Note: the PDK is modified. The flow below ran on IHP SG13G2 with a modified .lib file, in which the cells' delays, pin capacitances and power were randomly rescaled. The results are therefore not those of the original IHP SG13G2. The other PDK files (.lef, .gds, wire RC) are unchanged.

<file path="src/rtl/conv1x1_stream_feeder.sv">
// Feeds the serial 1x1 conv core from a weight memory and an activation memory.
// Optional build macro: CONV_FEED_WAIT_RESULT_EN (pace pixels on core_out_valid).
module conv1x1_stream_feeder #(
  parameter int DATA_WIDTH   = 16,
  parameter int IN_CHANNELS  = 16,
  parameter int OUT_CHANNELS = 4,
  parameter int NUM_PIXELS   = 1,
  parameter int DRAIN_CYCLES = OUT_CHANNELS*(IN_CHANNELS+3)+2,
  localparam int KBEATS = IN_CHANNELS*OUT_CHANNELS,
  localparam int WAW = (KBEATS > 1) ? $clog2(KBEATS) : 1,
  localparam int XAW = (NUM_PIXELS*IN_CHANNELS > 1) ? $clog2(NUM_PIXELS*IN_CHANNELS) : 1
) (
  input  logic                  clk,
  input  logic                  rst_n,
  input  logic                  start,
  output logic                  busy,
  output logic                  done,
  output logic                  w_rd_en,
  output logic [WAW-1:0]        w_addr,
  input  logic [DATA_WIDTH-1:0] w_rd_data,
  output logic                  x_rd_en,
  output logic [XAW-1:0]        x_addr,
  input  logic [DATA_WIDTH-1:0] x_rd_data,
  output logic                  load_kernel,
  output logic [DATA_WIDTH-1:0] in_data,
  output logic                  in_valid,
  input  logic                  core_out_valid
);

  typedef enum logic [2:0] {IDLE, K_PRE, K_LOAD, X_PRE, X_SEND, DRAIN, FINISH} state_e;

  localparam int CNT_MAX = (KBEATS > DRAIN_CYCLES) ?
                           ((KBEATS > IN_CHANNELS) ? KBEATS : IN_CHANNELS) :
                           ((DRAIN_CYCLES > IN_CHANNELS) ? DRAIN_CYCLES : IN_CHANNELS);
  localparam int CW = $clog2(CNT_MAX + 1);
  localparam int PW = $clog2(NUM_PIXELS + 1);

  state_e          state_q;
  logic            kernel_sent_q;
  logic            busy_q;
  logic            done_q;
  logic            w_rd_en_q;
  logic            x_rd_en_q;
  logic            load_kernel_q;
  logic            in_valid_q;
  logic [WAW-1:0]  w_addr_q;
  logic [XAW-1:0]  x_addr_q;
  logic [CW-1:0]   cnt_q;
  logic [PW-1:0]   pixel_q;
  logic            drain_exit;

  function automatic logic [XAW-1:0] x_addr_of(input int pixel, input int ic);
    return XAW'(pixel*IN_CHANNELS + ic);
  endfunction

`ifdef CONV_FEED_WAIT_RESULT_EN
  logic seen_q;
  // Leave DRAIN on the first low sample after the core's result window was seen.
  assign drain_exit = seen_q && !core_out_valid;
`else
  logic unused_core_out_valid;
  assign unused_core_out_valid = core_out_valid;
  assign drain_exit = (cnt_q == CW'(DRAIN_CYCLES-1));
`endif

  always_ff @(posedge clk or negedge rst_n) begin
    if (!rst_n) begin
      state_q       <= IDLE;
      kernel_sent_q <= 1'b0;
      busy_q        <= 1'b0;
      done_q        <= 1'b0;
      w_rd_en_q     <= 1'b0;
      x_rd_en_q     <= 1'b0;
      load_kernel_q <= 1'b0;
      in_valid_q    <= 1'b0;
      w_addr_q      <= '0;
      x_addr_q      <= '0;
      cnt_q         <= '0;
      pixel_q       <= '0;
`ifdef CONV_FEED_WAIT_RESULT_EN
      seen_q        <= 1'b0;
`endif
    end else begin
      done_q        <= 1'b0;
      w_rd_en_q     <= 1'b0;
      x_rd_en_q     <= 1'b0;
      load_kernel_q <= 1'b0;
      in_valid_q    <= 1'b0;
      w_addr_q      <= '0;
      x_addr_q      <= '0;
      // Outputs are registered: each branch sets the strobes for the state it enters.
      case (state_q)
        IDLE: begin
          if (start) begin
            busy_q  <= 1'b1;
            pixel_q <= '0;
            cnt_q   <= '0;
            if (!kernel_sent_q) begin
              state_q       <= K_PRE;
              load_kernel_q <= 1'b1;
              w_rd_en_q     <= 1'b1;
            end else begin
              state_q    <= X_PRE;
              in_valid_q <= 1'b1;
              x_rd_en_q  <= 1'b1;
            end
          end
        end
        K_PRE: begin
          state_q       <= K_LOAD;
          cnt_q         <= '0;
          load_kernel_q <= 1'b1;
          if (KBEATS > 1) begin
            w_rd_en_q <= 1'b1;
            w_addr_q  <= WAW'(1);
          end
        end
        K_LOAD: begin
          if (cnt_q == CW'(KBEATS-1)) begin
            state_q       <= X_PRE;
            kernel_sent_q <= 1'b1;
            in_valid_q    <= 1'b1;
            x_rd_en_q     <= 1'b1;
            x_addr_q      <= x_addr_of(int'(pixel_q), 0);
          end else begin
            cnt_q         <= cnt_q + CW'(1);
            load_kernel_q <= 1'b1;
            if (int'(cnt_q) + 2 < KBEATS) begin
              w_rd_en_q <= 1'b1;
              w_addr_q  <= WAW'(int'(cnt_q) + 2);
            end
          end
        end
        X_PRE: begin
          state_q    <= X_SEND;
          cnt_q      <= '0;
          in_valid_q <= 1'b1;
          if (IN_CHANNELS > 1) begin
            x_rd_en_q <= 1'b1;
            x_addr_q  <= x_addr_of(int'(pixel_q), 1);
          end
        end
        X_SEND: begin
          if (cnt_q == CW'(IN_CHANNELS-1)) begin
            state_q <= DRAIN;
            cnt_q   <= '0;
`ifdef CONV_FEED_WAIT_RESULT_EN
            seen_q  <= 1'b0;
`endif
          end else begin
            cnt_q      <= cnt_q + CW'(1);
            in_valid_q <= 1'b1;
            if (int'(cnt_q) + 2 < IN_CHANNELS) begin
              x_rd_en_q <= 1'b1;
              x_addr_q  <= x_addr_of(int'(pixel_q), int'(cnt_q) + 2);
            end
          end
        end
        DRAIN: begin
`ifdef CONV_FEED_WAIT_RESULT_EN
          if (core_out_valid) seen_q <= 1'b1;
`else
          cnt_q <= cnt_q + CW'(1);
`endif
          if (drain_exit) begin
            if (int'(pixel_q) + 1 < NUM_PIXELS) begin
              state_q    <= X_PRE;
              pixel_q    <= pixel_q + PW'(1);
              in_valid_q <= 1'b1;
              x_rd_en_q  <= 1'b1;
              x_addr_q   <= x_addr_of(int'(pixel_q) + 1, 0);
            end else begin
              state_q <= FINISH;
              done_q  <= 1'b1;
            end
          end
        end
        FINISH: begin
          state_q <= IDLE;
          busy_q  <= 1'b0;
        end
        default: state_q <= IDLE;
      endcase
    end
  end

  // Data bus follows the state so it drops to zero with reset, without a register stage.
  always_comb begin
    in_data = '0;
    case (state_q)
      K_PRE, K_LOAD: in_data = w_rd_data;
      X_PRE, X_SEND: in_data = x_rd_data;
      default:       in_data = '0;
    endcase
  end

  assign busy        = busy_q;
  assign done        = done_q;
  assign w_rd_en     = w_rd_en_q;
  assign w_addr      = w_addr_q;
  assign x_rd_en     = x_rd_en_q;
  assign x_addr      = x_addr_q;
  assign load_kernel = load_kernel_q;
  assign in_valid    = in_valid_q;

endmodule
</file>
<file path="config.mk">
export PLATFORM = ihp-sg13g2
export DESIGN_NAME = conv1x1_stream_feeder
export DESIGN_NICKNAME = d
export VERILOG_FILES = /design/src/rtl/conv1x1_stream_feeder.sv
export SDC_FILE = /design/constraint.sdc
export NUM_CORES = 1
export LEC_CHECK = 0
export BUFFER_PORTS_ARGS = -buffer_cell sg13g2_buf_2
export CAP_MARGIN = 20
export CORE_MARGIN = 20
export CORE_UTILIZATION = 32
export DETAILED_ROUTE_END_ITERATION = 10
export LIB_FILES = /design/modified/sg13g2_stdcell_typ_1p20V_25C.lib
export PLACE_DENSITY = 0.59
export SLEW_MARGIN = 0
export SYNTH_ARGS = -nofsm -noshare
export SYNTH_HDL_FRONTEND = slang
export SYNTH_SLANG_ARGS = --single-unit
</file>
<file path="constraint.sdc">
create_clock -name clk -period 2.4 [get_ports clk]
set_input_delay 0.36 -clock clk [delete_from_list [all_inputs] [get_ports clk]]
set_output_delay 0.36 -clock clk [all_outputs]
set_load 0.05 [all_outputs]
</file>
<file path="ihp-sg13g2_excerpts/config.mk">
# Excerpt of ihp-sg13g2/config.mk
# A value set with ?= is a default, which the design's own settings replace.
export DONT_USE_CELLS += \
sg13g2_lgcp_1 \
sg13g2_sighold \
sg13g2_slgcp_1 \
sg13g2_dfrbp_2
export IO_PLACER_V ?= Metal2
export IO_PLACER_H ?= Metal3
export CORE_MARGIN ?= 17.5
export PLACE_DENSITY ?= 0.65
export MIN_ROUTING_LAYER    ?= Metal2
export MAX_ROUTING_LAYER    ?= Metal5
</file>
<file path="ihp-sg13g2_excerpts/tech.lef">
# Excerpt of ihp-sg13g2/lef/sg13g2_tech.lef
LAYER Metal1
  TYPE ROUTING ;
  DIRECTION HORIZONTAL ;
  PITCH 0.42 ;
  WIDTH 0.16 ;
END Metal1
LAYER Metal2
  TYPE ROUTING ;
  DIRECTION VERTICAL ;
  PITCH 0.48 ;
  WIDTH 0.20 ;
END Metal2
LAYER Metal3
  TYPE ROUTING ;
  DIRECTION HORIZONTAL ;
  PITCH 0.42 ;
  WIDTH 0.20 ;
END Metal3
LAYER Metal4
  TYPE ROUTING ;
  DIRECTION VERTICAL ;
  PITCH 0.48 ;
  WIDTH 0.20 ;
END Metal4
LAYER Metal5
  TYPE ROUTING ;
  DIRECTION HORIZONTAL ;
  PITCH 0.42 ;
  WIDTH 0.20 ;
END Metal5
# Excerpt of ihp-sg13g2/lef/sg13g2_stdcell.lef
SITE CoreSite
  CLASS CORE ;
  SIZE 0.48 BY 3.78 ;
END CoreSite
</file>
<file path="ihp-sg13g2_excerpts/setRC.tcl">
# Excerpt of ihp-sg13g2/setRC.tcl
# kohm/um and pF/um, for estimates until the routed wires are extracted.
set_layer_rc -layer Metal2 -resistance 2.53519E-03 -capacitance 1.69121E-04
set_layer_rc -layer Metal3 -resistance 1.54329E-03 -capacitance 1.82832E-04
set_layer_rc -layer Metal4 -resistance 6.31424E-04 -capacitance 1.66454E-04
set_layer_rc -layer Metal5 -resistance 6.84051E-04 -capacitance 8.57431E-05
set_wire_rc -signal -resistance 2.07259E-03 -capacitance 1.73072E-04
set_wire_rc -clock -resistance 2.48603E-03 -capacitance 1.44812E-04
</file>
<file path="ihp-sg13g2_excerpts/modified/cells.lib">
/* modified .lib (not the original values) */
/* Excerpt of the modified library that the flow read. Cells: for some kinds of gate, the type with
   the most instances after synthesis (run 1). It also covers part of the worst setup path after
   layout (run 1). Delay tables are given for some arcs of that path, cut to the rows and columns
   near its slews and loads. Of an arc's conditions, only those that set its delay on the path are
   kept. The other tables are samples, cut to their first index points. Everything else is left out.
   */
/* /design/modified/sg13g2_stdcell_typ_1p20V_25C.lib (modified) */
library (sg13g2_stdcell_typ_1p20V_25C) {
  delay_model : table_lookup;
  capacitive_load_unit (1,pf);
  leakage_power_unit : "1pW";
  time_unit : "1ns";
  voltage_unit : "1V";
  nom_voltage : 1.2;
  power_lut_template (POWER_7x7ds1) {
    variable_1 : input_transition_time;
    variable_2 : total_output_net_capacitance;
  }
  lu_table_template (TIMING_DELAY_7x7ds1) {
    variable_1 : input_net_transition;
    variable_2 : total_output_net_capacitance;
  }
  power_lut_template (passive_POWER_7x1ds1) {
    variable_1 : input_transition_time;
  }
  cell (sg13g2_a22oi_1) {
    area : 10.8486;
    cell_leakage_power : 170.804;
    pin (Y) {
      direction : "output";
      function : "!((A1*A2)+(B1*B2))";
      timing () {
        related_pin : "A2";
        timing_sense : negative_unate;
        timing_type : combinational;
        when : "(A1 * B1)";
        cell_fall (TIMING_DELAY_7x7ds1) {
          index_1 ("0.0966, 0.174");
          index_2 ("0.001, 0.0234, 0.039");
          values ( \
            "0.0809282, 0.186105, 0.252649", \
            "0.102082, 0.219744, 0.288722" \
          );
        }
      }
    }
    pin (A1) {
      direction : "input";
      capacitance : 0.00285532;
    }
    pin (A2) {
      direction : "input";
      capacitance : 0.00284803;
    }
    pin (B1) {
      direction : "input";
      capacitance : 0.00279484;
    }
    pin (B2) {
      direction : "input";
      capacitance : 0.00277416;
    }
  }
  cell (sg13g2_and2_1) {
    area : 9.072;
    cell_leakage_power : 130.73;
    pin (X) {
      direction : "output";
      function : "(A*B)";
      timing () {
        related_pin : "A";
        timing_sense : positive_unate;
        timing_type : combinational;
        cell_rise (TIMING_DELAY_7x7ds1) {
          index_1 ("0.0186, 0.0966, 0.174");
          index_2 ("0.001, 0.0234, 0.039");
          values ( \
            "0.0570158, 0.116171, 0.153755", \
            "0.084699, 0.144691, 0.18221", \
            "0.102865, 0.163568, 0.201281" \
          );
        }
      }
    }
    pin (A) {
      direction : "input";
      capacitance : 0.00264426;
    }
    pin (B) {
      direction : "input";
      capacitance : 0.00263756;
    }
  }
  cell (sg13g2_buf_1) {
    area : 7.2576;
    cell_leakage_power : 98.1821;
    pin (X) {
      direction : "output";
      function : "A";
      timing () {
        related_pin : "A";
        timing_sense : positive_unate;
        timing_type : combinational;
        cell_rise (TIMING_DELAY_7x7ds1) {
          index_1 ("0.0186, 0.0966, 0.174, 0.3294");
          index_2 ("0.001, 0.0234, 0.039, 0.0648, 0.108");
          values ( \
            "0.0437368, 0.101477, 0.139824, 0.203121, 0.308853", \
            "0.0730174, 0.131321, 0.16973, 0.232927, 0.338821", \
            "0.0913334, 0.150286, 0.188622, 0.251926, 0.357678", \
            "0.116959, 0.17838, 0.216644, 0.279661, 0.38529" \
          );
        }
      }
    }
    pin (A) {
      direction : "input";
      capacitance : 0.00169754;
    }
  }
  cell (sg13g2_buf_2) {
    area : 9.072;
    pin (X) {
      direction : "output";
      function : "A";
      timing () {
        related_pin : "A";
        timing_sense : positive_unate;
        timing_type : combinational;
        cell_rise (TIMING_DELAY_7x7ds1) {
          index_1 ("0.0186, 0.0966, 0.174");
          index_2 ("0.0468, 0.078");
          values ( \
            "0.111058, 0.149571", \
            "0.144956, 0.183427", \
            "0.167578, 0.206107" \
          );
        }
      }
    }
    pin (A) {
      direction : "input";
      capacitance : 0.00196444;
    }
  }
  cell (sg13g2_dfrbpq_1) {
    area : 48.9888;
    cell_leakage_power : 561.568;
    pin (Q) {
      direction : "output";
      function : "IQ";
      timing () {
        related_pin : "CLK";
        timing_sense : non_unate;
        timing_type : rising_edge;
        cell_rise (TIMING_DELAY_7x7ds1) {
          index_1 ("0.0186, 0.0966");
          index_2 ("0.0234, 0.039, 0.0648");
          values ( \
            "0.197185, 0.235736, 0.2997", \
            "0.231135, 0.269789, 0.333435" \
          );
        }
      }
    }
    pin (CLK) {
      direction : "input";
      capacitance : 0.00296356;
      internal_power () {
        rise_power (passive_POWER_7x1ds1) {
          index_1 ("0.0186, 0.0966");
          values ( \
            "0.0122619, 0.0118332" \
          );
        }
      }
    }
    pin (D) {
      direction : "input";
      capacitance : 0.00151899;
    }
    pin (RESET_B) {
      direction : "input";
      capacitance : 0.00544273;
    }
    ff (IQ,IQN) {
      clear : "RESET_B'";
      clocked_on : "CLK";
      next_state : "D";
    }
  }
  cell (sg13g2_inv_1) {
    area : 5.4432;
    cell_leakage_power : 57.3329;
    pin (Y) {
      direction : "output";
      function : "!(A)";
      timing () {
        related_pin : "A";
        timing_sense : negative_unate;
        timing_type : combinational;
        cell_rise (TIMING_DELAY_7x7ds1) {
          index_1 ("0.0186, 0.0966");
          index_2 ("0.001, 0.0234, 0.039");
          values ( \
            "0.0203591, 0.0840479, 0.126856", \
            "0.0394351, 0.126105, 0.170619" \
          );
        }
      }
    }
    pin (A) {
      direction : "input";
      capacitance : 0.00223661;
    }
  }
  cell (sg13g2_mux2_1) {
    area : 18.144;
    cell_leakage_power : 214.315;
    pin (X) {
      direction : "output";
      function : "(!S*A0)+(S*A1)";
      timing () {
        related_pin : "A0";
        timing_sense : positive_unate;
        timing_type : combinational;
        cell_rise (TIMING_DELAY_7x7ds1) {
          index_1 ("0.0186, 0.0966, 0.174");
          index_2 ("0.001, 0.0234");
          values ( \
            "0.0777625, 0.147273", \
            "0.112718, 0.182556", \
            "0.136505, 0.207222" \
          );
        }
      }
      internal_power () {
        related_pin : "S";
        rise_power (POWER_7x7ds1) {
          index_1 ("0.0186, 0.0966, 0.174");
          index_2 ("0.001, 0.0234");
          values ( \
            "0.00662604, 0.00690388", \
            "0.00655936, 0.00682311", \
            "0.00653659, 0.00674865" \
          );
        }
      }
    }
    pin (A0) {
      direction : "input";
      capacitance : 0.00250249;
    }
    pin (A1) {
      direction : "input";
      capacitance : 0.00259615;
    }
    pin (S) {
      direction : "input";
      capacitance : 0.00454528;
    }
  }
  cell (sg13g2_nand2_1) {
    area : 7.2576;
    cell_leakage_power : 82.0581;
    pin (Y) {
      direction : "output";
      function : "!(A*B)";
      timing () {
        related_pin : "A";
        timing_sense : negative_unate;
        timing_type : combinational;
        cell_rise (TIMING_DELAY_7x7ds1) {
          index_1 ("0.0186, 0.0966, 0.174");
          index_2 ("0.001, 0.0234");
          values ( \
            "0.0215821, 0.0825173", \
            "0.0415203, 0.123037", \
            "0.0514703, 0.155143" \
          );
        }
      }
    }
    pin (A) {
      direction : "input";
      capacitance : 0.00210673;
    }
    pin (B) {
      direction : "input";
      capacitance : 0.00217403;
    }
  }
  cell (sg13g2_nor2_1) {
    area : 7.2576;
    cell_leakage_power : 69.6557;
    pin (Y) {
      direction : "output";
      function : "!(A+B)";
    }
    pin (A) {
      direction : "input";
      capacitance : 0.00304068;
    }
    pin (B) {
      direction : "input";
      capacitance : 0.00291906;
    }
  }
  cell (sg13g2_nor2b_2) {
    area : 12.7008;
    pin (Y) {
      direction : "output";
      function : "!(A+!B_N)";
      timing () {
        related_pin : "B_N";
        timing_sense : positive_unate;
        timing_type : combinational;
        cell_rise (TIMING_DELAY_7x7ds1) {
          index_1 ("0.0966, 0.174");
          index_2 ("0.001, 0.0468");
          values ( \
            "0.111921, 0.242042", \
            "0.136157, 0.267039" \
          );
        }
      }
    }
    pin (A) {
      direction : "input";
      capacitance : 0.00567165;
    }
    pin (B_N) {
      direction : "input";
      capacitance : 0.00268047;
    }
  }
  cell (sg13g2_o21ai_1) {
    area : 9.072;
    cell_leakage_power : 102.578;
    pin (Y) {
      direction : "output";
      function : "!((A1+A2)*B1)";
      timing () {
        related_pin : "A2";
        timing_sense : negative_unate;
        timing_type : combinational;
        cell_rise (TIMING_DELAY_7x7ds1) {
          index_1 ("0.0186, 0.0966");
          index_2 ("0.001, 0.0234");
          values ( \
            "0.0491264, 0.181746", \
            "0.0738338, 0.211673" \
          );
        }
      }
      internal_power () {
        related_pin : "B1";
        rise_power (POWER_7x7ds1) {
          index_1 ("0.0186, 0.0966, 0.174");
          index_2 ("0.001, 0.0234");
          values ( \
            "0.001519, 0.00197964", \
            "0.00138144, 0.00176794", \
            "0.00151444, 0.00163819" \
          );
        }
      }
    }
    pin (A1) {
      direction : "input";
      capacitance : 0.00286582;
    }
    pin (A2) {
      direction : "input";
      capacitance : 0.00283951;
    }
    pin (B1) {
      direction : "input";
      capacitance : 0.00272819;
    }
  }
  cell (sg13g2_or2_1) {
    area : 9.072;
    cell_leakage_power : 67.788;
    pin (X) {
      direction : "output";
      function : "(A+B)";
      timing () {
        related_pin : "A";
        timing_sense : positive_unate;
        timing_type : combinational;
        cell_rise (TIMING_DELAY_7x7ds1) {
          index_1 ("0.0186, 0.0966");
          index_2 ("0.001, 0.0234, 0.039");
          values ( \
            "0.054112, 0.117447, 0.159143", \
            "0.0897892, 0.153627, 0.195373" \
          );
        }
      }
    }
    pin (A) {
      direction : "input";
      capacitance : 0.00249344;
    }
    pin (B) {
      direction : "input";
      capacitance : 0.00232009;
    }
  }
  cell (sg13g2_xnor2_1) {
    area : 14.5152;
    cell_leakage_power : 114.913;
    pin (Y) {
      direction : "output";
      function : "!(A^B)";
      timing () {
        related_pin : "A";
        timing_sense : non_unate;
        timing_type : combinational;
        cell_rise (TIMING_DELAY_7x7ds1) {
          index_1 ("0.0186, 0.0966");
          index_2 ("0.001, 0.0234, 0.039");
          values ( \
            "0.0571159, 0.195736, 0.290164", \
            "0.0860347, 0.229512, 0.324323" \
          );
        }
      }
    }
    pin (A) {
      direction : "input";
      capacitance : 0.00460987;
    }
    pin (B) {
      direction : "input";
      capacitance : 0.00417241;
    }
  }
}
</file>
# results with the modified .lib
=== Cells and area after synthesis (run 1), for the excerpt's cell types ===
{| class="wikitable"
|+ Cells by type
! library cell !! number !! area (µm²)
|-
| o21ai_1 || 33 || 299.4
|-
| nand2_1 || 28 || 203.2
|-
| dfrbpq_1 || 27 || 1322.7
|-
| nor2_1 || 20 || 145.2
|-
| mux2_1 || 17 || 308.4
|-
| a22oi_1 || 16 || 173.6
|-
| buf_1 || 8 || 58.1
|-
| inv_1 || 8 || 43.5
|-
| and2_1 || 6 || 54.4
|-
| buf_2 || 5 || 45.4
|-
| xnor2_1 || 3 || 43.5
|-
| nor2b_2 || 2 || 25.4
|-
| or2_1 || 2 || 18.1
|-
| types not in the excerpt (18) || 56 || 671.3
|-
| all cells || 231 || 3412.3
|}

=== Slew, load and delay along the final worst setup path (run 1) ===
With extracted wires. A load is pins plus wire; the timer also models wire resistance, so a delay can differ from the table's value at that load.

* Path kind: register to output
* Launch clock arrival: 0.1584 ns

{| class="wikitable"
|+ Arc by arc
! library cell !! pins !! edge in and out !! wire delay to the input (ns) !! input transition (ns) !! fanout !! load (pF) !! cell delay (ns) !! output arrival (ns)
|-
| dfrbpq_1 || CLK->Q || rise->rise || 0.0000 || 0.0396 || 7 || 0.0315 || 0.2260 || 0.3845
|-
| buf_1 || A->X || rise->rise || 0.0006 || 0.1186 || 6 || 0.0312 || 0.1558 || 0.5409
|-
| nor2b_2 || B_N->Y || rise->rise || 0.0001 || 0.1173 || 5 || 0.0198 || 0.1720 || 0.7130
|-
| buf_1 || A->X || rise->rise || 0.0001 || 0.0981 || 8 || 0.0429 || 0.1792 || 0.8922
|-
| a22oi_1 || A2->Y || rise->fall || 0.0007 || 0.1581 || 1 || 0.0039 || 0.1128 || 1.0058
|-
| o21ai_1 || A2->Y || fall->rise || 0.0000 || 0.0755 || 1 || 0.0042 || 0.0870 || 1.0928
|-
| buf_2 || A->X || rise->rise || 0.0000 || 0.0707 || 1 || 0.0539 || 0.1420 || 1.2348
|}

* Arrival time: 1.2355 ns
* Required time: 2.0400 ns
* Path slack: 0.8045 ns

# results with the modified .lib
==> summary.txt, run 1 <==
Outcome
  – Status: finished clean

Layout
  – Nets@finish: 346
  – Synth-to-layout area growth: 18.5%
  – Layout cell share with drive strength beyond 1: 24.9%
  – FILL cells: 661
  – # diodes: 0

Critical path
  – Critical path type: reg -> out
  – R2R Path Start: state_q[0]$_DFFE_PN0P_
  – Crit Path Max Fanout: 8
  – Critical path capture point type: output port
  – Reg-to-reg endpoint: cnt_q[4]$_DFFE_PN0P_
  – FF-to-FF path depth: 6
  – Critical Path Source Type: register
  – CP required: 2.04 ns
  – R2R setup slack: 1.12 ns
  – Crit path DAT: 1.24 ns

Placement
  – DP Worst Slack: 0.981 ns
  – RePlAce Congestion: 0.521
  – # port buffers: 66
  – DPL Wire Length: 6.29 mm

Drt
  – Vias: 1,876
  – Post-route DRC: 0
  – Post-route ant nets: 0
  – Iter 0 DRT Violations: 87
  – Via/cell ratio: 6.07
  – 1st-pass router iterations: 4
  – DRT Wirelength: 7.70 mm
  – Wire per inst: 24.9 µm

Worst hold path
  – Hold Path Class: reg -> reg
  – Hold Path Stages: 2
  – Hold path endpoint: busy$_DFFE_PN0P_
  – Hold wc startpoint: busy$_DFFE_PN0P_

Logic synthesis
  – Syn nets: 267
  – Syn_area_per_cell: 14.8 µm²
  – Yosys top cell by area: dfrbpq_1
  – Seq/Total Area, Yosys: 38.8%
  – Top post-synthesis cells by count: 33 x o21ai_1, 28 x nand2_1, 27 x dfrbpq_1
  – Main area contributors after synthesis: dfrbpq_1 39%, mux2_1 9.0%, o21ai_1 8.8%
  – Cells after Synth: 231
  – Mapped Area: 0.00341 mm²
  – Unique masters post-synth: 31
  – Top-count cell post-synth: o21ai_1
  – Area share of the largest cell type after synthesis: 38.8%
  – Prevailing post-synth register cell: dfrbpq_1
  – Flops & latches, synth: 27
  – YS warnings: 1

Timing
  – Slew Limit Fails: 0
  – Crit share post-route: 66.5%
  – Tmin final: 1.60 ns
  – Setup ws final: 0.804 ns
  – Worst Clk Skew: 0.00389 ns
  – Worst slew pin tran: 0.282 ns
  – Max-fanout violation count: 0
  – Endpoints failing hold: 0
  – Setup TNS Final: 0 ns
  – Finish-stage setup viols: 0
  – Fmax: 0.627 GHz
  – Slew Limit Headroom: 88.8%
  – RSZ-0062 raised after global routing: no

Pwr
  – Power Dens Cells: 214 mW/mm²
  – Logic gate share of total power: 7.9%
  – Peak supply drop: 2040 µV
  – Tot Pwr: 0.866 mW
  – Net Sw Frac: 15.5%
  – Static leakage: 392 nW
  – Clock share of power: 17.0%
  – Switching power of the nets: 0.134 mW
  – Int Power: 0.732 mW
  – Flop pwr share: 75.1%

Floorplan
  – IO Pins: 68
  – Die Span X: 143 µm
  – Site row count: 26
  – Chip height: 143 µm
  – Die Area: 0.0205 mm²
  – Core area: 0.0101 mm²
  – Num tapcells: 0
  – Starting density of the core: 33.8%

Global route
  – Grt ovf: 0
  – First-pass GRT wire length: 11.9 mm
  – Vias in the first global route: 1,928
  – Largest net degree at the start of global routing: 9
  – Gr usage total: 5.11%
  – Initial antenna violation count: 0

Clock network
  – Sink Count: 27
  – CTS tree: done
  – Postcts setup bufs: 0
  – TritonCTS Buffers: 5
  – Clk Latency, worst-skew pair: 0.16 ns
  – Root Buffer: buf_4
  – H-tree depth reported by CTS: 2
  – Clock slew at reported path FFs: 0.04 ns
  – Hold_buf cts: 0
  – Clock tree buffer depth: 2
  – CTS resizes: 0

Run
  – Max-cap violation count: 0
-- how the worst max path moves through the flow --
stage	from	cells past startpoint	endpoint
floorplan	state_q[0]$_DFFE_PN0P_	5	in_data[10]
detailed placement	state_q[0]$_DFFE_PN0P_	6	in_data[3]
global route	state_q[0]$_DFFE_PN0P_	6	in_data[3]
global placement	state_q[0]$_DFFE_PN0P_	6	in_data[14]
CTS	state_q[0]$_DFFE_PN0P_	6	in_data[5]
finish	state_q[0]$_DFFE_PN0P_	6	in_data[5]
-- cells by family (layout without fill, tap and decap cells) --
logic type             after synthesis  count (layout)  synth area share (%)
AO/OA/AOI/OAI                       62              62                  18.0
XOR/XNOR                             4               4                  1.70
buffers and inverters               27             105                  8.19
flip-flops                          27              27                  38.8
multiplexers                        17              17                  9.04
AND/OR/NAND/NOR                     94              94                  24.4
-- registers in the layout, indices dropped and copies added, names as in the netlist --
register / cells
busy: 1
cnt_q: 7
done: 1
in_valid: 1
kernel_sent_q: 1
load_kernel: 1
state_q: 3
w_addr: 6
w_rd_en: 1
x_addr: 4
x_rd_en: 1
-- layer usage --
metal / track usage, % / up-vias / routed length (µm)
Metal1: - / 989 / -
Metal5: 0 / - / 0
Metal4: 0 / 0 / 160
Metal2: 13.5 / 859 / 4380
Metal3: 7.68 / 28 / 3160
-- worst max-delay path: stages (launching register included) --
cell      delay (ns)
dfrbpq_1        0.23
buf_1           0.16
nor2b_2         0.17
buf_1           0.18
a22oi_1         0.11
o21ai_1         0.09
buf_2           0.14
-- per-stage QoR --
stage | instance area, µm² | hold slack, ns | instances | util, %
finish | 4040 | 0.271 | 309 | 40.1
detailed placement | 3960 | 0.259 | 303 | 39.2
floorplan | 3410 | 0.251 | 231 | -
global placement | 3960 | 0.257 | 303 | 39.2
global route | 4040 | 0.283 | 309 | 40.1
CTS | 4040 | 0.272 | 309 | 40.1
-- power groups by stage --
| stage | Clock, mW | Combinational (mW) | Sequential, mW |
|---|---|---|---|
| after floorplan | 0 | 0.0364 | 0.659 |
| after detailed placement | 0 | 0.0687 | 0.658 |
| after global routing | 0.168 | 0.0736 | 0.650 |
| after CTS | 0.155 | 0.0689 | 0.650 |
| final | 0.147 | 0.0684 | 0.651 |
| after global placement | 0 | 0.0668 | 0.658 |
-- layout make-up --
type	count	area (µm²)	area share [%]
Timing Repair Buffer	91	780	19.3
Clock buffer	6	87.1	2.15
Multi-Input combinational cell	177	1810	44.8
Inverter	8	43.5	1.08
Sequential cell	27	1320	32.7
-- layout by cell type (no fill, tap or decap), drive strengths merged --
master  count
a22oi      16
buf        97
nand2      29
nor4        4
a21o        3
dfrbpq     27
nand3       6
nor2b       7
and3        2
o21ai      33
nor2       20
xnor2       3
mux2       17
xor2        1
a221oi      2
or2         2
a21oi       8
nor3        4
inv         8
nand4       6
nand3b      1
and4        2
nand2b      5
and2        6
(Power assumes the default switching activity.)
==> inputs of run 2 (changes only) <==
--- a/config.mk
+++ b/config.mk
@@ -5,13 +5,14 @@
 export SDC_FILE = /design/constraint.sdc
 export NUM_CORES = 1
 export LEC_CHECK = 0
+export ABC_AREA = 1
 export BUFFER_PORTS_ARGS = -buffer_cell sg13g2_buf_2
 export CAP_MARGIN = 20
 export CORE_MARGIN = 20
 export CORE_UTILIZATION = 32
 export DETAILED_ROUTE_END_ITERATION = 10
 export LIB_FILES = /design/modified/sg13g2_stdcell_typ_1p20V_25C.lib
-export PLACE_DENSITY = 0.59
+export PLACE_DENSITY = 0.61
 export SLEW_MARGIN = 0
 export SYNTH_ARGS = -nofsm -noshare
 export SYNTH_HDL_FRONTEND = slang
==> constraint.sdc (replaced) <==
create_clock -name clk -period 1.6 [get_ports clk]
set_input_delay 0.24 -clock clk [delete_from_list [all_inputs] [get_ports clk]]
set_output_delay 0.24 -clock clk [all_outputs]
set_load 0.05 [all_outputs]
# results with the modified .lib
==> summary.txt, run 2 <==
Logic synthesis
  – Seq/Total Area, Yosys: 46.6%
  – Flops & latches, synth: 27
  – Syn nets: 243
  – Syn_area_per_cell: 13.7 µm²
  – Unique masters post-synth: 26
  – Cells after Synth: 207
  – Yosys top cell by area: dfrbpq_1
  – Mapped Area: 0.00284 mm²
  – Prevailing post-synth register cell: dfrbpq_1
  – YS warnings: 1
  – Top post-synthesis cells by count: 51 x nand2_1, 36 x inv_1, 30 x o21ai_1
  – Main area contributors after synthesis: dfrbpq_1 47%, nand2_1 13%, o21ai_1 9.6%
  – Area share of the largest cell type after synthesis: 46.6%
  – Top-count cell post-synth: nand2_1

Clock network
  – Hold_buf cts: 0
  – CTS tree: done
  – Clock slew at reported path FFs: 0.05 ns
  – Root Buffer: buf_4
  – Clock tree buffer depth: 2
  – Postcts setup bufs: 0
  – Clk Latency, worst-skew pair: 0.17 ns
  – TritonCTS Buffers: 5
  – Sink Count: 27
  – CTS resizes: 0
  – H-tree depth reported by CTS: 2

Critical path
  – Slowest stage cell, crit path: dfrbpq_1
  – Crit path cell chain: inv_1 > nor2_1 > nand2_1 > nand2_1 > buf_1 > nand2_1 > o21ai_1 > buf_2
  – Critical path type: reg -> out
  – Crit path DAT: 1.12 ns
  – CP required: 1.36 ns
  – Crit path top cell by count: nand2_1
  – CP max stage delay: 0.21 ns
  – Crit Path Max Fanout: 7
  – Critical path capture point type: output port
  – Crit path launch: state_q[0]$_DFFE_PN0P_
  – R2R Path Start: cnt_q[2]$_DFFE_PN0P_
  – Critical Path Source Type: register

Timing
  – Finish-stage setup viols: 0
  – Max-fanout violation count: 0
  – Fmax: 0.738 GHz
  – Worst slew pin tran: 0.282 ns
  – Setup TNS Final: 0 ns
  – RSZ-0062 raised after global routing: no
  – Worst Clk Skew: 0.00459 ns
  – Endpoints failing hold: 0
  – Crit share post-route: 84.7%
  – Slew Limit Fails: 0
  – Tmin final: 1.36 ns
  – Slew Limit Headroom: 88.7%

Layout
  – Final Instance Area: 0.00344 mm²
  – Layout cell share with drive strength beyond 1: 30.4%
  – Synth-to-layout area growth: 21.1%
  – Multi-input gate area: 0.00115 mm²
  – Most common library cell in the layout ignoring fill and taps: buf_2
  – Commonest non-fill, non-tap cells in the layout: 67 x buf_2, 51 x nand2_1, 36 x inv_1
  – Core Util, Final: 40.5%
  – # diodes: 0
  – Max reg flops: 7
  – Post-route insts no fill: 280
  – Nets@finish: 317
  – Register area: 0.00132 mm²
  – FILL cells: 558
  – Reg with most FFs: cnt_q

Global route
  – Initial antenna violation count: 0
  – First-pass GRT wire length: 9.00 mm
  – Vias in the first global route: 1,401
  – Grt ovf: 0
  – Gr usage total: 4.55%
  – Largest net degree at the start of global routing: 9

Drt
  – 1st-pass router iterations: 4
  – Post-route DRC: 0
  – Via/cell ratio: 5.03
  – DRT Wirelength: 5.92 mm
  – Wire per inst: 21.2 µm
  – Post-route ant nets: 0
  – Iter 0 DRT Violations: 76
  – Vias: 1,408

Run
  – Max-cap violation count: 0

Placement
  – RePlAce Congestion: 0.492
  – Post-placement cell area: 0.00335 mm²
  – Placed insts: 274
  – # port buffers: 66
  – DPL Wire Length: 4.91 mm

Worst hold path
  – Hold Path Class: reg -> reg
  – Hold wc startpoint: busy$_DFFE_PN0P_

Floorplan
  – Die Span X: 134 µm
  – Num tapcells: 0
  – IO Pins: 68
  – Chip height: 134 µm
  – Site row count: 24
  – Starting density of the core: 33.4%
  – Die Area: 0.0180 mm²
  – Core area: 0.00849 mm²

Pwr
  – Tot Pwr: 1.29 mW
  – Peak supply drop: 2010 µV
  – Power Dens Cells: 375 mW/mm²
  – Static leakage: 327 nW

Outcome
  – Status: finished clean
## run 2: cells by family (layout without fill, tap and decap cells)
logic type                count (synthesis)  after routing  synth area share, %
AOI/OAI and AO/OA                        36             36                 11.7
DFF                                      27             27                 46.6
buffers and inverters                    45            118                 12.7
and+or+nand+nor                          96             96                 27.4
xor gates and xnor gates                  3              3                 1.53
## run 2: critical path, delay by kind of cell, from the launching register on
kind / cells / cell delay, ns
AO/OA/AOI/OAI: 1 / 0.04
buffers and inverters: 3 / 0.35
flip-flops: 1 / 0.21
AND/OR/NAND/NOR: 4 / 0.35
## run 2: final timing paths
check	cells after the start	end	slack, ns
min in group asynchronous	1	done$_DFF_PN0_	0.29
worst max register to register	9	cnt_q[0]$_DFFE_PN0P_	0.43
worst max-delay path	8	in_data[10]	0.24
max in group asynchronous	3	w_addr[3]$_DFF_PN0_	0.90
worst min register to register	2	busy$_DFFE_PN0P_	0.26
worst min-delay path	2	busy$_DFFE_PN0P_	0.26
## run 2: metal layers
| layer | wire length [µm] | part of all wire (%) | track usage, % |
|---|---|---|---|
| Metal3 | 2040 | 34 | 5.87 |
| Metal2 | 3810 | 64 | 13.3 |
| Metal5 | 0 | 0 | 0 |
| Metal4 | 75 | 1.3 | 0 |
## run 2: area by class of cell
type | instances | share of cell area (%)
clock buffers | 6 | 2.53
repair buffers | 74 | 19.2
multi-input cells | 135 | 33.6
inverters | 38 | 6.23
flip-flops and latches | 27 | 38.5
## run 2: power by group
| group | internal, mW | total (mW) | switching, mW |
|---|---|---|---|
| clock network | 0.0870 | 0.227 | 0.140 |
| logic | 0.0255 | 0.0859 | 0.0604 |
| registers | 0.976 | 0.976 | 0 |
## run 2: metrics by stage
stage                     hold slack (ns)  setup slack (ns)
after floorplan                     0.256             0.442
after global placement              0.243             0.431
after detailed placement            0.254             0.420
after CTS                           0.265             0.225
after global routing                0.269            0.0934
final                               0.260             0.245
==> inputs of run 3 (changes only) <==
==> constraint.sdc (replaced) <==
create_clock -name clk -period 1.4 [get_ports clk]
set_input_delay 0.21 -clock clk [delete_from_list [all_inputs] [get_ports clk]]
set_output_delay 0.21 -clock clk [all_outputs]
set_load 0.05 [all_outputs]
# results with the modified .lib
==> summary.txt, run 3 (synthesis gave the netlist of run 2 again) <==
Outcome
  – Status: finished clean

Layout
  – Most common library cell in the layout ignoring fill and taps: buf_2
  – Post-route insts no fill: 280
  – Synth-to-layout area growth: 21.4%
  – # diodes: 0
  – Nets@finish: 317
  – Max reg flops: 7
  – Final Instance Area: 0.00345 mm²
  – Commonest non-fill, non-tap cells in the layout: 66 x buf_2, 49 x nand2_1, 36 x inv_1
  – Reg with most FFs: cnt_q
  – Layout cell share with drive strength beyond 1: 31.1%

Critical path
  – Crit path DAT: 1.07 ns
  – Critical path type: reg -> out
  – R2R setup slack: 0.27 ns
  – Crit Path Max Fanout: 8
  – FF-to-FF path depth: 10
  – CP required: 1.19 ns
  – Critical Path Source Type: register
  – Critical path capture point type: output port
  – R2R Path Start: state_q[0]$_DFFE_PN0P_
  – Reg-to-reg endpoint: cnt_q[4]$_DFFE_PN0P_

Drt
  – 1st-pass router iterations: 4
  – Iter 0 DRT Violations: 73
  – DRT Wirelength: 5.84 mm
  – Post-route DRC: 0
  – Via/cell ratio: 5.16
  – Wire per inst: 20.8 µm
  – Post-route ant nets: 0
  – Vias: 1,444

Clock network
  – Clk Latency, worst-skew pair: 0.17 ns
  – Sink Count: 27
  – CTS tree: done
  – Hold_buf cts: 0
  – TritonCTS Buffers: 5
  – H-tree depth reported by CTS: 2
  – Clock tree buffer depth: 2
  – Root Buffer: buf_4
  – Clock slew at reported path FFs: 0.04 ns

Worst hold path
  – Hold Path Class: in -> reg
  – Hold path endpoint: busy$_DFFE_PN0P_
  – Hold Path Stages: 3
  – Hold wc startpoint: start

Placement
  – Placed insts: 274
  – DPL Wire Length: 4.83 mm
  – # port buffers: 66
  – RePlAce Congestion: 0.492
  – Post-placement cell area: 0.00335 mm²

Floorplan
  – Num tapcells: 0
  – Chip height: 134 µm
  – Site row count: 24
  – Starting density of the core: 33.4%
  – Core area: 0.00849 mm²
  – IO Pins: 68
  – Die Span X: 134 µm
  – Die Area: 0.0180 mm²

Timing
  – RSZ-0062 raised after global routing: no
  – Worst Clk Skew: 0.00654 ns
  – Fmax: 0.781 GHz
  – WHS: 0.236 ns
  – Worst slew pin tran: 0.280 ns
  – Max-fanout violation count: 0
  – Crit share post-route: 91.4%
  – Tmin final: 1.28 ns
  – Slew Limit Fails: 0
  – Slew Limit Headroom: 88.8%
  – Setup TNS Final: 0 ns
  – Endpoints failing hold: 0
  – Finish-stage setup viols: 0

Global route
  – Grt ovf: 0
  – Vias in the first global route: 1,403
  – First-pass GRT wire length: 8.68 mm
  – Initial antenna violation count: 0
  – Largest net degree at the start of global routing: 9
  – Gr usage total: 4.38%

Pwr
  – Peak supply drop: 4280 µV
  – Static leakage: 322 nW
  – Tot Pwr: 1.47 mW
  – Power Dens Cells: 427 mW/mm²

Run
  – Max-cap violation count: 0
[run 3: changes by cell type in the layout (fill, tap and decap cells not counted)]
cell and delta:
buf_1 +1, buf_2 -1, nand2_1 -2, nand2_2 +2, nor2_1 -1, nor2_2 +1
[run 3: what timing repair did]
action                                  in CTS  in global routing
gates resized for setup                      0                  3
endpoints found under the setup margin       0                 10
setup buffers                                0                  0
[run 3: worst max-delay path, cell delays in order, from the launching register on]
cell      delay (ns)
dfrbpq_1        0.21
inv_1           0.10
nor2_2          0.08
nand2_1         0.08
nand2_2         0.08
buf_1           0.12
nand2_1         0.06
o21ai_1         0.03
buf_2           0.14
[run 3: per-stage QoR]
step                setup slack [ns]  util, %
floorplan                      0.272        -
global placement               0.261     39.4
detailed placement             0.249     39.4
CTS                           0.0518     40.4
global route                 0.00402     40.6
finish                         0.120     40.6
[run 3: worst max path at each step]
stage	end	cells past startpoint	from	slack, ns
floorplan	in_data[10]	7	state_q[1]$_DFFE_PN0P_	0.27
CTS	in_data[8]	8	state_q[0]$_DFFE_PN0P_	0.05
detailed placement	in_data[11]	8	state_q[0]$_DFFE_PN0P_	0.25
global placement	in_data[8]	8	state_q[0]$_DFFE_PN0P_	0.26
global route	in_data[6]	8	state_q[0]$_DFFE_PN0P_	0.004
finish	in_data[8]	8	state_q[0]$_DFFE_PN0P_	0.12
[run 3: power breakdown]
part           switching (mW)  total, mW  internal [mW]
Sequential                  0       1.12           1.12
Combinational          0.0690     0.0979         0.0289
Clock                   0.157      0.257         0.0994
Total                   0.226       1.47           1.24
[run 3: layer usage]
layer / wire, µm / share of wire [%] / GRT usage (%)
Metal4: 48 / 0.82 / 0
Metal2: 3640 / 62 / 12.2
Metal5: 0 / 0 / 0
Metal3: 2140 / 37 / 6.13
[run 3: layout make-up]
type | instances | area, µm²
Fill cell | 584 | 5050
Sequential cell | 27 | 1320
Multi-Input combinational cell | 135 | 1160
Timing Repair Buffer | 74 | 657
Inverter | 38 | 214
Clock buffer | 6 | 87.1
